===== config.mk =====
export PLATFORM = ihp-sg13g2
export DESIGN_NAME = lsu_mem_ctrl
export DESIGN_NICKNAME = d
export VERILOG_FILES = /design/src/rtl/lsu_mem_ctrl.sv
export SDC_FILE = /design/constraint.sdc
export NUM_CORES = 1
export LEC_CHECK = 0
export ABC_AREA = 1
export BUFFER_PORTS_ARGS = -buffer_cell sg13g2_buf_2
export CORE_MARGIN = 30
export CORE_UTILIZATION = 57
export DETAILED_ROUTE_END_ITERATION = 8
export MAX_ROUTING_LAYER = Metal4
export PLACE_DENSITY = 0.89
export SYNTH_ARGS = -nofsm -noshare
export SYNTH_HDL_FRONTEND = slang
export SYNTH_SLANG_ARGS = --single-unit

===== constraint.sdc =====
create_clock -name clk -period 2.4 [get_ports clk]
set_input_delay 0.48 -clock clk [delete_from_list [all_inputs] [get_ports clk]]
set_output_delay 0.48 -clock clk [all_outputs]
set_load 0.01 [all_outputs]

===== src/rtl/lsu_mem_ctrl.sv =====
// Load/store endpoint between EX/MEM and a word-wide req/ack data memory.
// Lane-aligns stores, extends loads, splits misaligned accesses into two beats.
module lsu_mem_ctrl #(
   parameter bit          SPLIT_EN    = 1'b1,
   parameter int unsigned TIMEOUT_CYC = 255
) (
   input  logic        clk,
   input  logic        rst,
   input  logic        req_valid,
   output logic        req_ready,
   input  logic        MemRW,
   input  logic [1:0]  WSel,
   input  logic [2:0]  RSel,
   input  logic [31:0] addr,
   input  logic [31:0] wdata,
   output logic [31:0] rdata,
   output logic        done,
   output logic        err,
   output logic        mem_req,
   output logic        mem_we,
   output logic [31:0] mem_addr,
   output logic [3:0]  mem_be,
   output logic [31:0] mem_wdata,
   input  logic        mem_ack,
   input  logic [31:0] mem_rdata
);

   typedef enum logic [1:0] {IDLE, BEAT0, BEAT1, RESP} state_t;

   typedef struct packed {
      logic        load;
      logic        split;
      logic        reject;
      logic [1:0]  off;
      logic [2:0]  rsel;
      logic [3:0]  be_hi;
      logic [31:0] wd_hi;
   } acc_t;

   localparam int CW = (TIMEOUT_CYC > 1) ? $clog2(TIMEOUT_CYC) : 1;
   localparam logic [CW-1:0] TLAST = CW'(TIMEOUT_CYC - 1);

   state_t         state, state_n;
   acc_t           acc, acc_n;
   logic [CW-1:0]  tcnt, tcnt_n;
   logic [31:0]    rbuf_lo, rbuf_n;
   logic           mreq_n, we_n, done_n, err_n;
   logic [31:0]    addr_n, wd_n, rdata_n;
   logic [3:0]     be_n;

   logic           st_ok, ld_ok, mis;
   logic [3:0]     smask;
   logic [31:0]    wmask, sh, ld_res;
   logic [7:0]     be8;
   logic [63:0]    wd64, ld64;

   assign req_ready = (state == IDLE);

   // request decode: size mask, lane-shifted enables/data over an 8-byte window
   always_comb begin
      st_ok = MemRW && (WSel != 2'b11);
      ld_ok = !MemRW && (RSel inside {3'b000, 3'b010, 3'b011, 3'b100, 3'b101});
      smask = 4'b0001;
      if (MemRW) begin
         case (WSel)
            2'b01:   smask = 4'b0011;
            2'b10:   smask = 4'b1111;
            default: smask = 4'b0001;
         endcase
      end else begin
         case (RSel)
            3'b010, 3'b101: smask = 4'b0011;
            3'b011:         smask = 4'b1111;
            default:        smask = 4'b0001;
         endcase
      end
      wmask = {{8{smask[3]}}, {8{smask[2]}}, {8{smask[1]}}, {8{smask[0]}}};
      be8   = {4'b0000, smask} << addr[1:0];
      wd64  = {32'h0, wdata & wmask} << {addr[1:0], 3'b000};
      mis   = (be8[7:4] != 4'b0000);
   end

   // second beat's word sits above the captured first word
   always_comb begin
      ld64 = (state == BEAT1) ? {mem_rdata, rbuf_lo} : {32'h0, mem_rdata};
      sh   = 32'(ld64 >> {acc.off, 3'b000});
      case (acc.rsel)
         3'b000:  ld_res = {{24{sh[7]}}, sh[7:0]};
         3'b010:  ld_res = {{16{sh[15]}}, sh[15:0]};
         3'b100:  ld_res = {24'h0, sh[7:0]};
         3'b101:  ld_res = {16'h0, sh[15:0]};
         default: ld_res = sh;
      endcase
   end

   always_comb begin
      state_n = state;
      acc_n   = acc;
      tcnt_n  = tcnt;
      rbuf_n  = rbuf_lo;
      mreq_n  = mem_req;
      we_n    = mem_we;
      addr_n  = mem_addr;
      be_n    = mem_be;
      wd_n    = mem_wdata;
      rdata_n = rdata;
      done_n  = 1'b0;
      err_n   = 1'b0;
      case (state)
         IDLE: begin
            if (req_valid && (st_ok || ld_ok)) begin
               acc_n = '{load: ld_ok, split: mis, reject: mis && !SPLIT_EN,
                         off: addr[1:0], rsel: RSel, be_hi: be8[7:4], wd_hi: wd64[63:32]};
               state_n = BEAT0;
               tcnt_n  = '0;
               if (!(mis && !SPLIT_EN)) begin
                  mreq_n = 1'b1;
                  we_n   = MemRW;
                  addr_n = {addr[31:2], 2'b00};
                  be_n   = be8[3:0];
                  wd_n   = wd64[31:0];
               end
            end
         end
         BEAT0, BEAT1: begin
            if (state == BEAT0 && acc.reject) begin
               state_n = RESP;
               done_n  = 1'b1;
               err_n   = 1'b1;
            end else if (!mem_req) begin
               // idle cycle between beats; raise the second request
               mreq_n = 1'b1;
               tcnt_n = '0;
            end else if (mem_ack) begin
               mreq_n = 1'b0;
               if (state == BEAT0 && acc.split) begin
                  state_n = BEAT1;
                  rbuf_n  = mem_rdata;
                  addr_n  = mem_addr + 32'd4;
                  be_n    = acc.be_hi;
                  wd_n    = acc.wd_hi;
               end else begin
                  state_n = RESP;
                  done_n  = 1'b1;
                  if (acc.load) rdata_n = ld_res;
               end
            end else if (TIMEOUT_CYC != 0 && tcnt == TLAST) begin
               mreq_n  = 1'b0;
               state_n = RESP;
               done_n  = 1'b1;
               err_n   = 1'b1;
            end else begin
               tcnt_n = tcnt + CW'(1);
            end
         end
         RESP:    state_n = IDLE;
         default: state_n = IDLE;
      endcase
   end

   always_ff @(posedge clk) begin
      if (rst) begin
         state     <= IDLE;
         acc       <= '0;
         tcnt      <= '0;
         rbuf_lo   <= '0;
         mem_req   <= 1'b0;
         mem_we    <= 1'b0;
         mem_addr  <= '0;
         mem_be    <= '0;
         mem_wdata <= '0;
         rdata     <= '0;
         done      <= 1'b0;
         err       <= 1'b0;
      end else begin
         state     <= state_n;
         acc       <= acc_n;
         tcnt      <= tcnt_n;
         rbuf_lo   <= rbuf_n;
         mem_req   <= mreq_n;
         mem_we    <= we_n;
         mem_addr  <= addr_n;
         mem_be    <= be_n;
         mem_wdata <= wd_n;
         rdata     <= rdata_n;
         done      <= done_n;
         err       <= err_n;
      end
   end

endmodule

==> key figures, run 1 <==
Run status
  • Run status: finished, violations left
  • Failing checks: max-fanout violations, negative setup slack

Worst setup path
  • Reg2reg setup slack: -0.03 ns
  • Worst path cell trace: nand2_2 -> nor3_2 -> nand4_1 -> buf_4 -> nor3_2 -> nand4_1 -> nor3_2 -> buf_1 -> buf_1 -> buf_1 -> buf_1 -> buf_1 -> buf_1 -> inv_1 -> nor2_1 -> inv_1 -> nor2_1 -> nor2_1 -> o21ai_1 -> nand3_1 -> a21oi_1
  • CP endpoint: mem_addr[19]
  • Buf/Inv on CP: 9
  • Crit Path Class: register to register
  • Reg2reg path depth: 21
  • CP peak stage delay: 0.27 ns
  • Most frequent CP cell: buf_1
  • FF-to-FF Start: mem_addr[2]
  • Crit path from: mem_addr[2]
  • CP max stage cell: nand4_1
  • Required time of the critical path: 2.64 ns
  • Crit path depth: 21
  • Crit-path leading delay family: simple AND/OR/NAND/NOR gates
  • Reg-to-Reg End: mem_addr[19]
  • CP Launch Type: register
  • CP Capture Type: register
  • Crit path max fanout: 5
  • Worst EP arrival: 2.67 ns

STA
  • Max Clock Skew: 0.00920 ns
  • Slew @ Worst Pin: 0.296 ns
  • Pins over their fanout limit: 1
  • Final Hold Viols: 0
  • Minimum clock period: 2.43 ns
  • Fin. max-slew vios: 0
  • Setup ws final: -0.0310 ns
  • Slew HR: 88.2%
  • Period utilization: 101%
  • Setup Viol. Count Final: 1
  • Setup_tns: -0.0310 ns
  • FMAX: 411 MHz
  • WHS: 0.288 ns

Floorplanning
  • Core outline area: 31,800 sq um
  • Row count: 47
  • Die Height: 240 um
  • Initial core utilization: 57.8%
  • Tapcells: 0
  • Die ar.: 57,400 sq um
  • Die Wd: 240 um
  • IO Pins: 211

Clock tree
  • Num CTS Buffers: 49
  • H-tree Lvls: 5
  • CTS root buffer: buf_8
  • Hold-fix buffers, CTS: 0
  • Clk sinks: 177
  • Clk slew on worst S/H paths: 0.03 ns
  • Worst-skew pair later-pin latency: 0.38 ns
  • CTS tree: done
  • Clock buffer depth: 3

Worst hold path
  • Min-delay src: mem_ack
  • Hold Crit Class: primary input to register

Placement
  • DP Cell Count: 1,757
  • RePlAce Congestion: 0.734
  • Post-DP HPWL: 40,400 um
  • Buffers added on ports: 208

Final layout
  • Area grow syn2layout: 28.1%
  • Finished Layout Cells: 1,847
  • Final Net Count: 1,940
  • Fillcell total: 1,444
  • Antenna diodes: 0
  • Share of cells above drive strength 1: 14.7%

Power and ir drop
  • Leak: 659 nW
  • Cell Pwr Density: 378 nW/um^2
  • Worst vdd ir: 0.00584 V

Yosys
  • Cell with the most instances after synthesis: o21ai_1
  • Largest area contributor in the netlist: dfrbpq_1
  • Distinct cells, synth: 32
  • Synth top cells by count: o21ai_1, a21oi_1, dfrbpq_1
  • Post-synthesis sequential area ratio: 47.2%
  • #FFs+latches synth: 177
  • Yosys top cell area share: 47.2%
  • Mean area per synthesized cell: 13.9 sq um
  • Yosys warnings: 1
  • Synth top area cells: dfrbpq_1, o21ai_1, a21oi_1
  • Mapped Cells: 1,327
  • Cell area after synthesis: 18,400 sq um
  • Synth Flop Type: dfrbpq_1

Route
  • Routed Antenna Nets: 0
  • Vias: 11,357
  • Via/cell ratio: 6.15
  • Iter 0 DRT Violations: 950
  • DRC viols: 0
  • Pre-antenna DRT Iters: 5
  • Routed len/inst: 27.7 um
  • Final WL: 51,200 um

GRT
  • Vias in the first global route: 10,684
  • GRT Total Usage: 15.5%
  • Largest net degree at the start of global routing: 17
  • Gr ovfl total: 0
  • Global-route wire length before repair: 75,300 um
  • Initial antenna violation count: 0

Flow run
  • Number of max-cap violations: 0
[power by group]
part	switching, mW	internal (mW)
combinational	0.938	0.483
sequential	0.136	4.36
clock	0.996	2.00
total	2.07	6.84
[state kept, by name (all words and copies together), names as in the netlist]
name	cells
mem_we	1
mem_req	1
tcnt	8
mem_be	4
done	1
acc	33
mem_wdata	32
rbuf_lo	32
mem_addr	30
rdata	32
err	1
state	2
[repair_timing]
item                       in CTS  in global routing
setup buffers                   0                 26
gates resized for setup         0                  2
setup endpoints to repair       0                  9
[cell usage in the layout (no fill, tap or decap), drive strengths merged, types with 3 or more instances in the layout]
cell type	netlist	final
nor3	29	29
a22oi	53	53
a221oi	11	11
a21oi	219	219
dfrbpq	177	177
mux2	4	4
and2	4	4
nand2b	19	19
xor2	3	3
nand4	4	4
o21ai	227	227
nor2b	11	11
tiehi	1	177
nand2	169	169
a21o	7	7
xnor2	5	5
nand3	46	46
nor2	91	91
inv	142	157
buf	101	429
[how the worst min path moves through the flow]
stage / to / slack (ns) / cells after the start
6_report: err / 0.29 / 2
4_1_cts: mem_addr[14] / 0.25 / 3
3_3_place_gp: rbuf_lo[23] / 0.28 / 2
3_5_place_dp: rbuf_lo[15] / 0.28 / 2
2_1_floorplan: rbuf_lo[23] / 0.27 / 2
5_1_grt: err / 0.26 / 2
[metal layers]
layer | part of all wire (%) | track usage, % | wire (um) | up-vias
Metal1 | - | - | - | 5487
Metal2 | 50 | 29.0 | 25400 | 5132
Metal3 | 40 | 16.1 | 20600 | 738
Metal4 | 10 | 1.26 | 5260 | 0
Metal5 | 0 | - | 0 | -
[cell families after synthesis]
family | after synthesis | share of synthesized area [%]
buf+inv | 243 | 8.88
other cells | 2 | 0.0790
xor+xnor | 8 | 0.632
mux | 4 | 0.395
simple gates | 376 | 16.3
compound gates | 517 | 26.5
flops | 177 | 47.2
[cell type report]
cell class                 count  area [sq um]  share of cell area [%]
sequential                   177          8670                    36.8
multi-input combinational    905          8060                    34.2
timing repair buffer         380          3150                    13.4
clock buffer                  49          1500                    6.39
tie                          179          1300                    5.52
inverter                     142           778                    3.30
clock inverter                15          81.6                   0.347
[metrics by stage]
stage | instance area (sq um) | worst slack, ns | power, mW | util (%)
finish | 23600 | -0.0310 | 8.91 | 74.0
global route | 23600 | -0.162 | 9.21 | 74.0
CTS | 23300 | 0.0403 | 8.88 | 73.4
detailed placement | 21800 | 0.0911 | 5.89 | 68.4
global placement | 21800 | 0.212 | 5.84 | 68.4
floorplan | 19700 | 0.403 | 5.32 | -
(Power assumes the default switching activity.)
==> run 2: changes to the inputs <==
Settings changed: CORE_ASPECT_RATIO set to 0.75.
==> key figures, run 2 (same netlist as run 1, synthesis figures left out) <==
Run status
  • Run status: finished, violations left (unchanged)
  • Failing checks: max-fanout violations (was max-fanout violations, negative setup slack)

Final layout
  • Most frequent cells in the layout: o21ai_1, a21oi_1, buf_2 (unchanged)
  • Share of cells above drive strength 1: 14.8% (was 14.7%)
  • Area grow syn2layout: 27.4% (was 28.1%)
  • Finished Layout Cells: 1,829 (was 1,847)
  • Final core occ: 73.0% (was 74.0%)
  • Final Cell Area: 23,400 sq um (was 23,600 sq um)
  • Most common cell after layout, fill and taps aside: o21ai_1 (unchanged)
  • Biggest register: acc (unchanged)
  • Final Net Count: 1,922 (was 1,940)
  • Max FFs per register: 33 (unchanged)
  • Antenna diodes: 0 (unchanged)

Worst setup path
  • Crit path max fanout: 5 (unchanged)
  • Worst EP arrival: 2.49 ns (was 2.67 ns)
  • CP Launch Type: register (unchanged)
  • CP Capture Type: register (unchanged)
  • Crit Path Class: register to register (unchanged)
  • Required time of the critical path: 2.64 ns (about the same)
  • Reg2reg path depth: 15 (was 21)

Placement
  • Buffers added on ports: 208 (unchanged)
  • RePlAce Congestion: 0.750 (was 0.734)
  • DP Cell Count: 1,758 (was 1,757)
  • Area after DPL: 21,800 sq um (about the same)
  • Post-DP HPWL: 39,800 um (was 40,400 um)

STA
  • FMAX: 444 MHz (was 411 MHz)
  • Setup Viol. Count Final: 0 (was 1)
  • Fin. max-slew vios: 0 (unchanged)
  • Pins over their fanout limit: 1 (unchanged)
  • Minimum clock period: 2.25 ns (was 2.43 ns)
  • Slew @ Worst Pin: 0.398 ns (was 0.296 ns)
  • Period utilization: 93.8% (was 101%)
  • WHS: 0.284 ns (was 0.288 ns)
  • Final Hold Viols: 0 (unchanged)
  • Max Clock Skew: 0.00511 ns (was 0.00920 ns)
  • Slew HR: 84.1% (was 88.2%)

Power and ir drop
  • Worst vdd ir: 0.00709 V (was 0.00584 V)
  • Leak: 685 nW (was 659 nW)
  • Cell Pwr Density: 380 nW/um^2 (was 378 nW/um^2)

Floorplanning
  • Core outline area: 32,100 sq um (was 31,800 sq um)
  • IO Pins: 211 (unchanged)
  • Die Wd: 267 um (was 240 um)
  • Tapcells: 0 (unchanged)
  • Initial core utilization: 57.3% (was 57.8%)
  • Die Height: 216 um (was 240 um)
  • Row count: 41 (was 47)
  • Die ar.: 57,600 sq um (was 57,400 sq um)

Route
  • Final WL: 49,400 um (was 51,200 um)
  • Metal2 wire length: 24,100 um (was 25,400 um)
  • Pre-antenna DRT Iters: 5 (unchanged)
  • Via/cell ratio: 5.99 (was 6.15)
  • Iter 0 DRT Violations: 790 (was 950)
  • Routed wl Metal3: 22,400 um (was 20,600 um)
  • DRC viols: 0 (unchanged)
  • Metal4 WL: 2880 um (was 5260 um)
  • Routed len/inst: 27.0 um (was 27.7 um)
  • Routed Antenna Nets: 0 (unchanged)
  • Vias: 10,952 (was 11,357)

GRT
  • Metal2 Usage GRT: 26.3% (was 29.0%)
  • Metal4 GRT Util: 0.260% (was 1.26%)
  • Global Route Metal3 Usage: 17.8% (was 16.1%)
  • Vias in the first global route: 10,489 (was 10,684)
  • Gr ovfl total: 0 (unchanged)
  • Peak-usage layer in the global routing report: Metal2 (unchanged)
  • Global-route wire length before repair: 72,500 um (was 75,300 um)
  • GRT Total Usage: 15.1% (was 15.5%)
  • Initial antenna violation count: 0 (unchanged)
  • Largest net degree at the start of global routing: 17 (unchanged)

Clock tree
  • Num CTS Buffers: 49 (unchanged)
  • Clk sinks: 177 (unchanged)
  • H-tree Lvls: 5 (unchanged)
  • Clk slew on worst S/H paths: 0.03 ns (about the same)
  • Worst-skew pair later-pin latency: 0.37 ns (was 0.38 ns)
  • Clock buffer depth: 3 (unchanged)
  • CTS root buffer: buf_8 (unchanged)
  • CTS tree: done (unchanged)
  • Hold-fix buffers, CTS: 0 (unchanged)

Flow run
  • Number of max-cap violations: 0 (unchanged)

Worst hold path
  • Hold Crit Class: primary input to register (unchanged)
  • Hold-critical path depth: 2 (unchanged)
==> run 2: changes by cell type in the layout (fill, tap and decap cells not counted) <==
cell and delta:
dfrbpq_1 +2, dfrbpq_2 -2, buf_4 -1, buf_1 -19, buf_2 +2
==> run 2: routing by layer <==
layer	vias up	part of all wire, %
Metal5	-	0
Metal4	0	5.8
Metal3	529	45
Metal2	4978	49
Metal1	5445	-
==> run 2: final timing paths <==
path / from / endpoint / slack (ns)
setup / recovery: mem_addr[2] / mem_addr[30] / 0.15
hold / removal: mem_ack / err / 0.28
setup reg to reg: mem_addr[2] / mem_addr[30] / 0.15
hold reg to reg: rbuf_lo[15] / rbuf_lo[15] / 0.29
==> run 2: power breakdown <==
part	internal (mW)	switching [mW]
clock	2.00	0.987
sequential	4.36	0.139
combinational	0.482	0.940
==> run 2: metrics by stage <==
step                      setup TNS, ns  total power [mW]  worst slack [ns]
after floorplan                       0              5.32             0.403
after global placement                0              5.84             0.193
after detailed placement              0              5.90            0.0487
after CTS                             0              8.86             0.110
after global routing             -0.154              9.17           -0.0541
final                                 0              8.90             0.148
==> run 2: worst max-delay path, cell delays in order, from the launching register on <==
cell and delay, ns:
dfrbpq_1 0.23, nand2_2 0.10, nor3_2 0.10, nand4_1 0.19, nor3_2 0.14, nand4_1 0.16
buf_2 0.13, nor3_2 0.09, nand4_1 0.18, nor3_2 0.15, nand3_1 0.13, buf_4 0.12
nor3_2 0.11, xor2_1 0.14, o21ai_1 0.08, a21oi_1 0.07
==> run 2: timing repair <==
| action | in CTS | in global routing |
|---|---|---|
| endpoints found under the setup margin | 0 | 6 |
| gates resized for setup | 0 | 0 |
| setup buffers | 0 | 7 |
==> run 2: cell type report <==
class                           instances  area [sq um]
Fill cell                            1471          8650
Clock buffer                           49          1500
Timing Repair Buffer                  362          3020
Sequential cell                       177          8670
Multi-Input combinational cell        905          8060
Tie cell                              179          1300
Inverter                              142           778
Clock inverter                         15          81.6
==> run 3: changes to the inputs <==
Settings changed: ABC_AREA 1 to 0, PLACE_DENSITY 0.89 to 0.88.
==> key figures, run 3 <==
Clock tree
  • Clk sinks: 177 (unchanged)
  • Worst-skew pair later-pin latency: 0.38 ns (was 0.37 ns)
  • CTS tree: done (unchanged)
  • Hold-fix buffers, CTS: 0 (unchanged)
  • Num CTS Buffers: 49 (unchanged)
  • Resized Gates After CTS: 0 (unchanged)
  • Clock buffer depth: 3 (unchanged)
  • H-tree Lvls: 5 (unchanged)
  • Post-CTS setup buffer count: 0 (unchanged)
  • Clk slew on worst S/H paths: 0.03 ns (about the same)
  • CTS root buffer: buf_8 (unchanged)

Route
  • Routed len/inst: 31.0 um (was 27.0 um)
  • Via/cell ratio: 6.52 (was 5.99)
  • Metal2 wire length: 26,100 um (was 24,100 um)
  • Metal4 WL: 3730 um (was 2880 um)
  • Final WL: 53,400 um (was 49,400 um)
  • DRC viols: 0 (unchanged)
  • Iter 0 DRT Violations: 927 (was 790)
  • Routed Antenna Nets: 0 (unchanged)
  • Routed wl Metal3: 23,600 um (was 22,400 um)
  • Vias: 11,248 (was 10,952)
  • Pre-antenna DRT Iters: 5 (unchanged)

Yosys
  • Synth Flop Type: dfrbpq_1 (unchanged)
  • Yosys warnings: 1 (unchanged)
  • Synth top cells by count: dfrbpq_1, a21oi_1, nand2_1 (was o21ai_1, a21oi_1, dfrbpq_1)
  • Distinct cells, synth: 37 (was 32)
  • Yosys top cell area share: 44.4% (was 47.2%)
  • Cell with the most instances after synthesis: dfrbpq_1 (was o21ai_1)
  • Cell area after synthesis: 19,500 sq um (was 18,400 sq um)
  • #FFs+latches synth: 177 (unchanged)
  • Mean area per synthesized cell: 15.7 sq um (was 13.9 sq um)
  • Mapped Cells: 1,249 (was 1,327)
  • Largest area contributor in the netlist: dfrbpq_1 (unchanged)
  • Synth top area cells: dfrbpq_1, a21oi_1, nand2_1 (was dfrbpq_1, o21ai_1, a21oi_1)
  • Post-synthesis sequential area ratio: 44.4% (was 47.2%)

Run status
  • Run status: finished, violations left (unchanged)
  • Failing checks: max-fanout violations (unchanged)

Final layout
  • Most frequent cells in the layout: buf_2, dfrbpq_1, tiehi (was o21ai_1, a21oi_1, buf_2)
  • Area grow syn2layout: 24.2% (was 27.4%)
  • Final Net Count: 1,818 (was 1,922)
  • Antenna diodes: 0 (unchanged)
  • Final core occ: 71.6% (was 73.0%)
  • Share of cells above drive strength 1: 15.5% (was 14.8%)
  • Biggest register: acc (unchanged)
  • Finished Layout Cells: 1,725 (was 1,829)
  • Max FFs per register: 33 (unchanged)
  • Most common cell after layout, fill and taps aside: buf_2 (was o21ai_1)

STA
  • WHS: 0.300 ns (was 0.284 ns)
  • Fin. max-slew vios: 0 (unchanged)
  • Slew @ Worst Pin: 0.448 ns (was 0.398 ns)
  • Max Clock Skew: 0.00695 ns (was 0.00511 ns)
  • Final Hold Viols: 0 (unchanged)
  • Minimum clock period: 1.90 ns (was 2.25 ns)
  • Period utilization: 79.1% (was 93.8%)
  • Pins over their fanout limit: 1 (unchanged)
  • Slew HR: 82.1% (was 84.1%)
  • FMAX: 527 MHz (was 444 MHz)
  • Setup Viol. Count Final: 0 (unchanged)
  • Setup_tns: 0 ns (unchanged)
  • RSZ-0062 raised after global routing: no

Floorplanning
  • Die ar.: 60,300 sq um (was 57,600 sq um)
  • Die Height: 220 um (was 216 um)
  • Tapcells: 0 (unchanged)
  • Die Wd: 274 um (was 267 um)
  • Core outline area: 33,900 sq um (was 32,100 sq um)
  • IO Pins: 211 (unchanged)
  • Row count: 42 (was 41)
  • Initial core utilization: 57.6% (was 57.3%)

Worst setup path
  • Buf/Inv on CP: 3 (was 2)
  • Crit Path Class: register to register (unchanged)
  • Required time of the critical path: 2.64 ns (about the same)
  • Reg2reg path depth: 8 (was 15)
  • Most frequent CP cell: buf_1 (was nor3_2)
  • CP peak stage delay: 0.27 ns (was 0.23 ns)
  • Crit path depth: 8 (was 15)
  • CP Capture Type: register (unchanged)
  • CP Launch Type: register (unchanged)
  • Worst EP arrival: 2.14 ns (was 2.49 ns)
  • Crit-path leading delay family: buffers and inverters (was simple AND/OR/NAND/NOR gates)
  • Worst path cell trace: nor2b_2 -> buf_1 -> buf_1 -> buf_1 -> mux2_1 -> mux4_1 -> nand2_1 -> a221oi_1 (was nand2_2 -> nor3_2 -> nand4_1 -> nor3_2 -> nand4_1 -> buf_2 -> nor3_2 -> nand4_1 -> nor3_2 -> nand3_1 -> buf_4 -> nor3_2 -> xor2_1 -> o21ai_1 -> a21oi_1)
  • CP max stage cell: buf_1 (was dfrbpq_1)
  • Crit path max fanout: 8 (was 5)

Worst hold path
  • Hold-critical path depth: 3 (was 2)
  • Hold Crit Class: primary input to register (unchanged)

Flow run
  • Number of max-cap violations: 0 (unchanged)

Power and ir drop
  • Leak: 757 nW (was 685 nW)
  • Cell Pwr Density: 339 nW/um^2 (was 380 nW/um^2)
  • Worst vdd ir: 0.00798 V (was 0.00709 V)

GRT
  • Gr ovfl total: 0 (unchanged)
  • GRT Total Usage: 15.7% (was 15.1%)
  • Initial antenna violation count: 0 (unchanged)
  • Largest net degree at the start of global routing: 17 (unchanged)
  • Vias in the first global route: 11,126 (was 10,489)
  • Global-route wire length before repair: 80,200 um (was 72,500 um)

Placement
  • Buffers added on ports: 208 (unchanged)
  • RePlAce Congestion: 0.742 (was 0.750)
  • DP Cell Count: 1,661 (was 1,758)
  • Post-DP HPWL: 41,800 um (was 39,800 um)
## run 3: metrics by stage
step	instance area [sq um]	total power, mW	setup slack [ns]
2_1_floorplan	20800	4.86	0.919
3_3_place_gp	22700	5.19	0.560
3_5_place_dp	22700	5.22	0.456
4_1_cts	24300	8.20	0.558
5_1_grt	24300	8.45	0.371
6_report	24300	8.22	0.502
## run 3: worst min-delay path: cells and delay by family
kind                   cells  cell delay [ns]
AND/OR/NAND/NOR            1             0.03
AO/OA/AOI/OAI              1             0.06
buffers and inverters      1             0.07
## run 3: layout make-up
class                           count  area, sq um
Clock buffer                       49         1500
Clock inverter                     15         81.6
Fill cell                        1506         9630
Inverter                           50          272
Multi-Input combinational cell    890         9420
Sequential cell                   177         8670
Tie cell                          179         1300
Timing Repair Buffer              365         3030
## run 3: path summary, 6_finish.rpt
kind,start,endpoint,slack [ns]
setup / recovery,state[1],rdata[13],0.50
hold / removal,mem_rdata[28],rbuf_lo[28],0.30
setup reg to reg,state[1],rdata[13],0.50
hold reg to reg,mem_be[3],mem_be[3],0.31
## run 3: kinds of logic after synthesis
family          after synthesis  synth area share (%)
compound gates              385                  20.2
xor+xnor                      2                 0.149
buf+inv                     180                  7.37
flops                       177                  44.4
mux                          79                  8.97
other cells                   2                0.0743
simple gates                424                  18.9
## run 3: power by group
| part | switching (mW) | total (mW) | internal (mW) |
|---|---|---|---|
| sequential | 0.0765 | 4.26 | 4.18 |
| combinational | 0.589 | 0.969 | 0.379 |
| clock | 0.999 | 3.00 | 2.00 |
| total | 1.66 | 8.22 | 6.56 |
## run 3: metal layers
metal / GRT usage, % / part of all wire, %
Metal5: - / 0
Metal4: 0.790 / 7.0
Metal3: 17.8 / 44
Metal2: 27.9 / 49
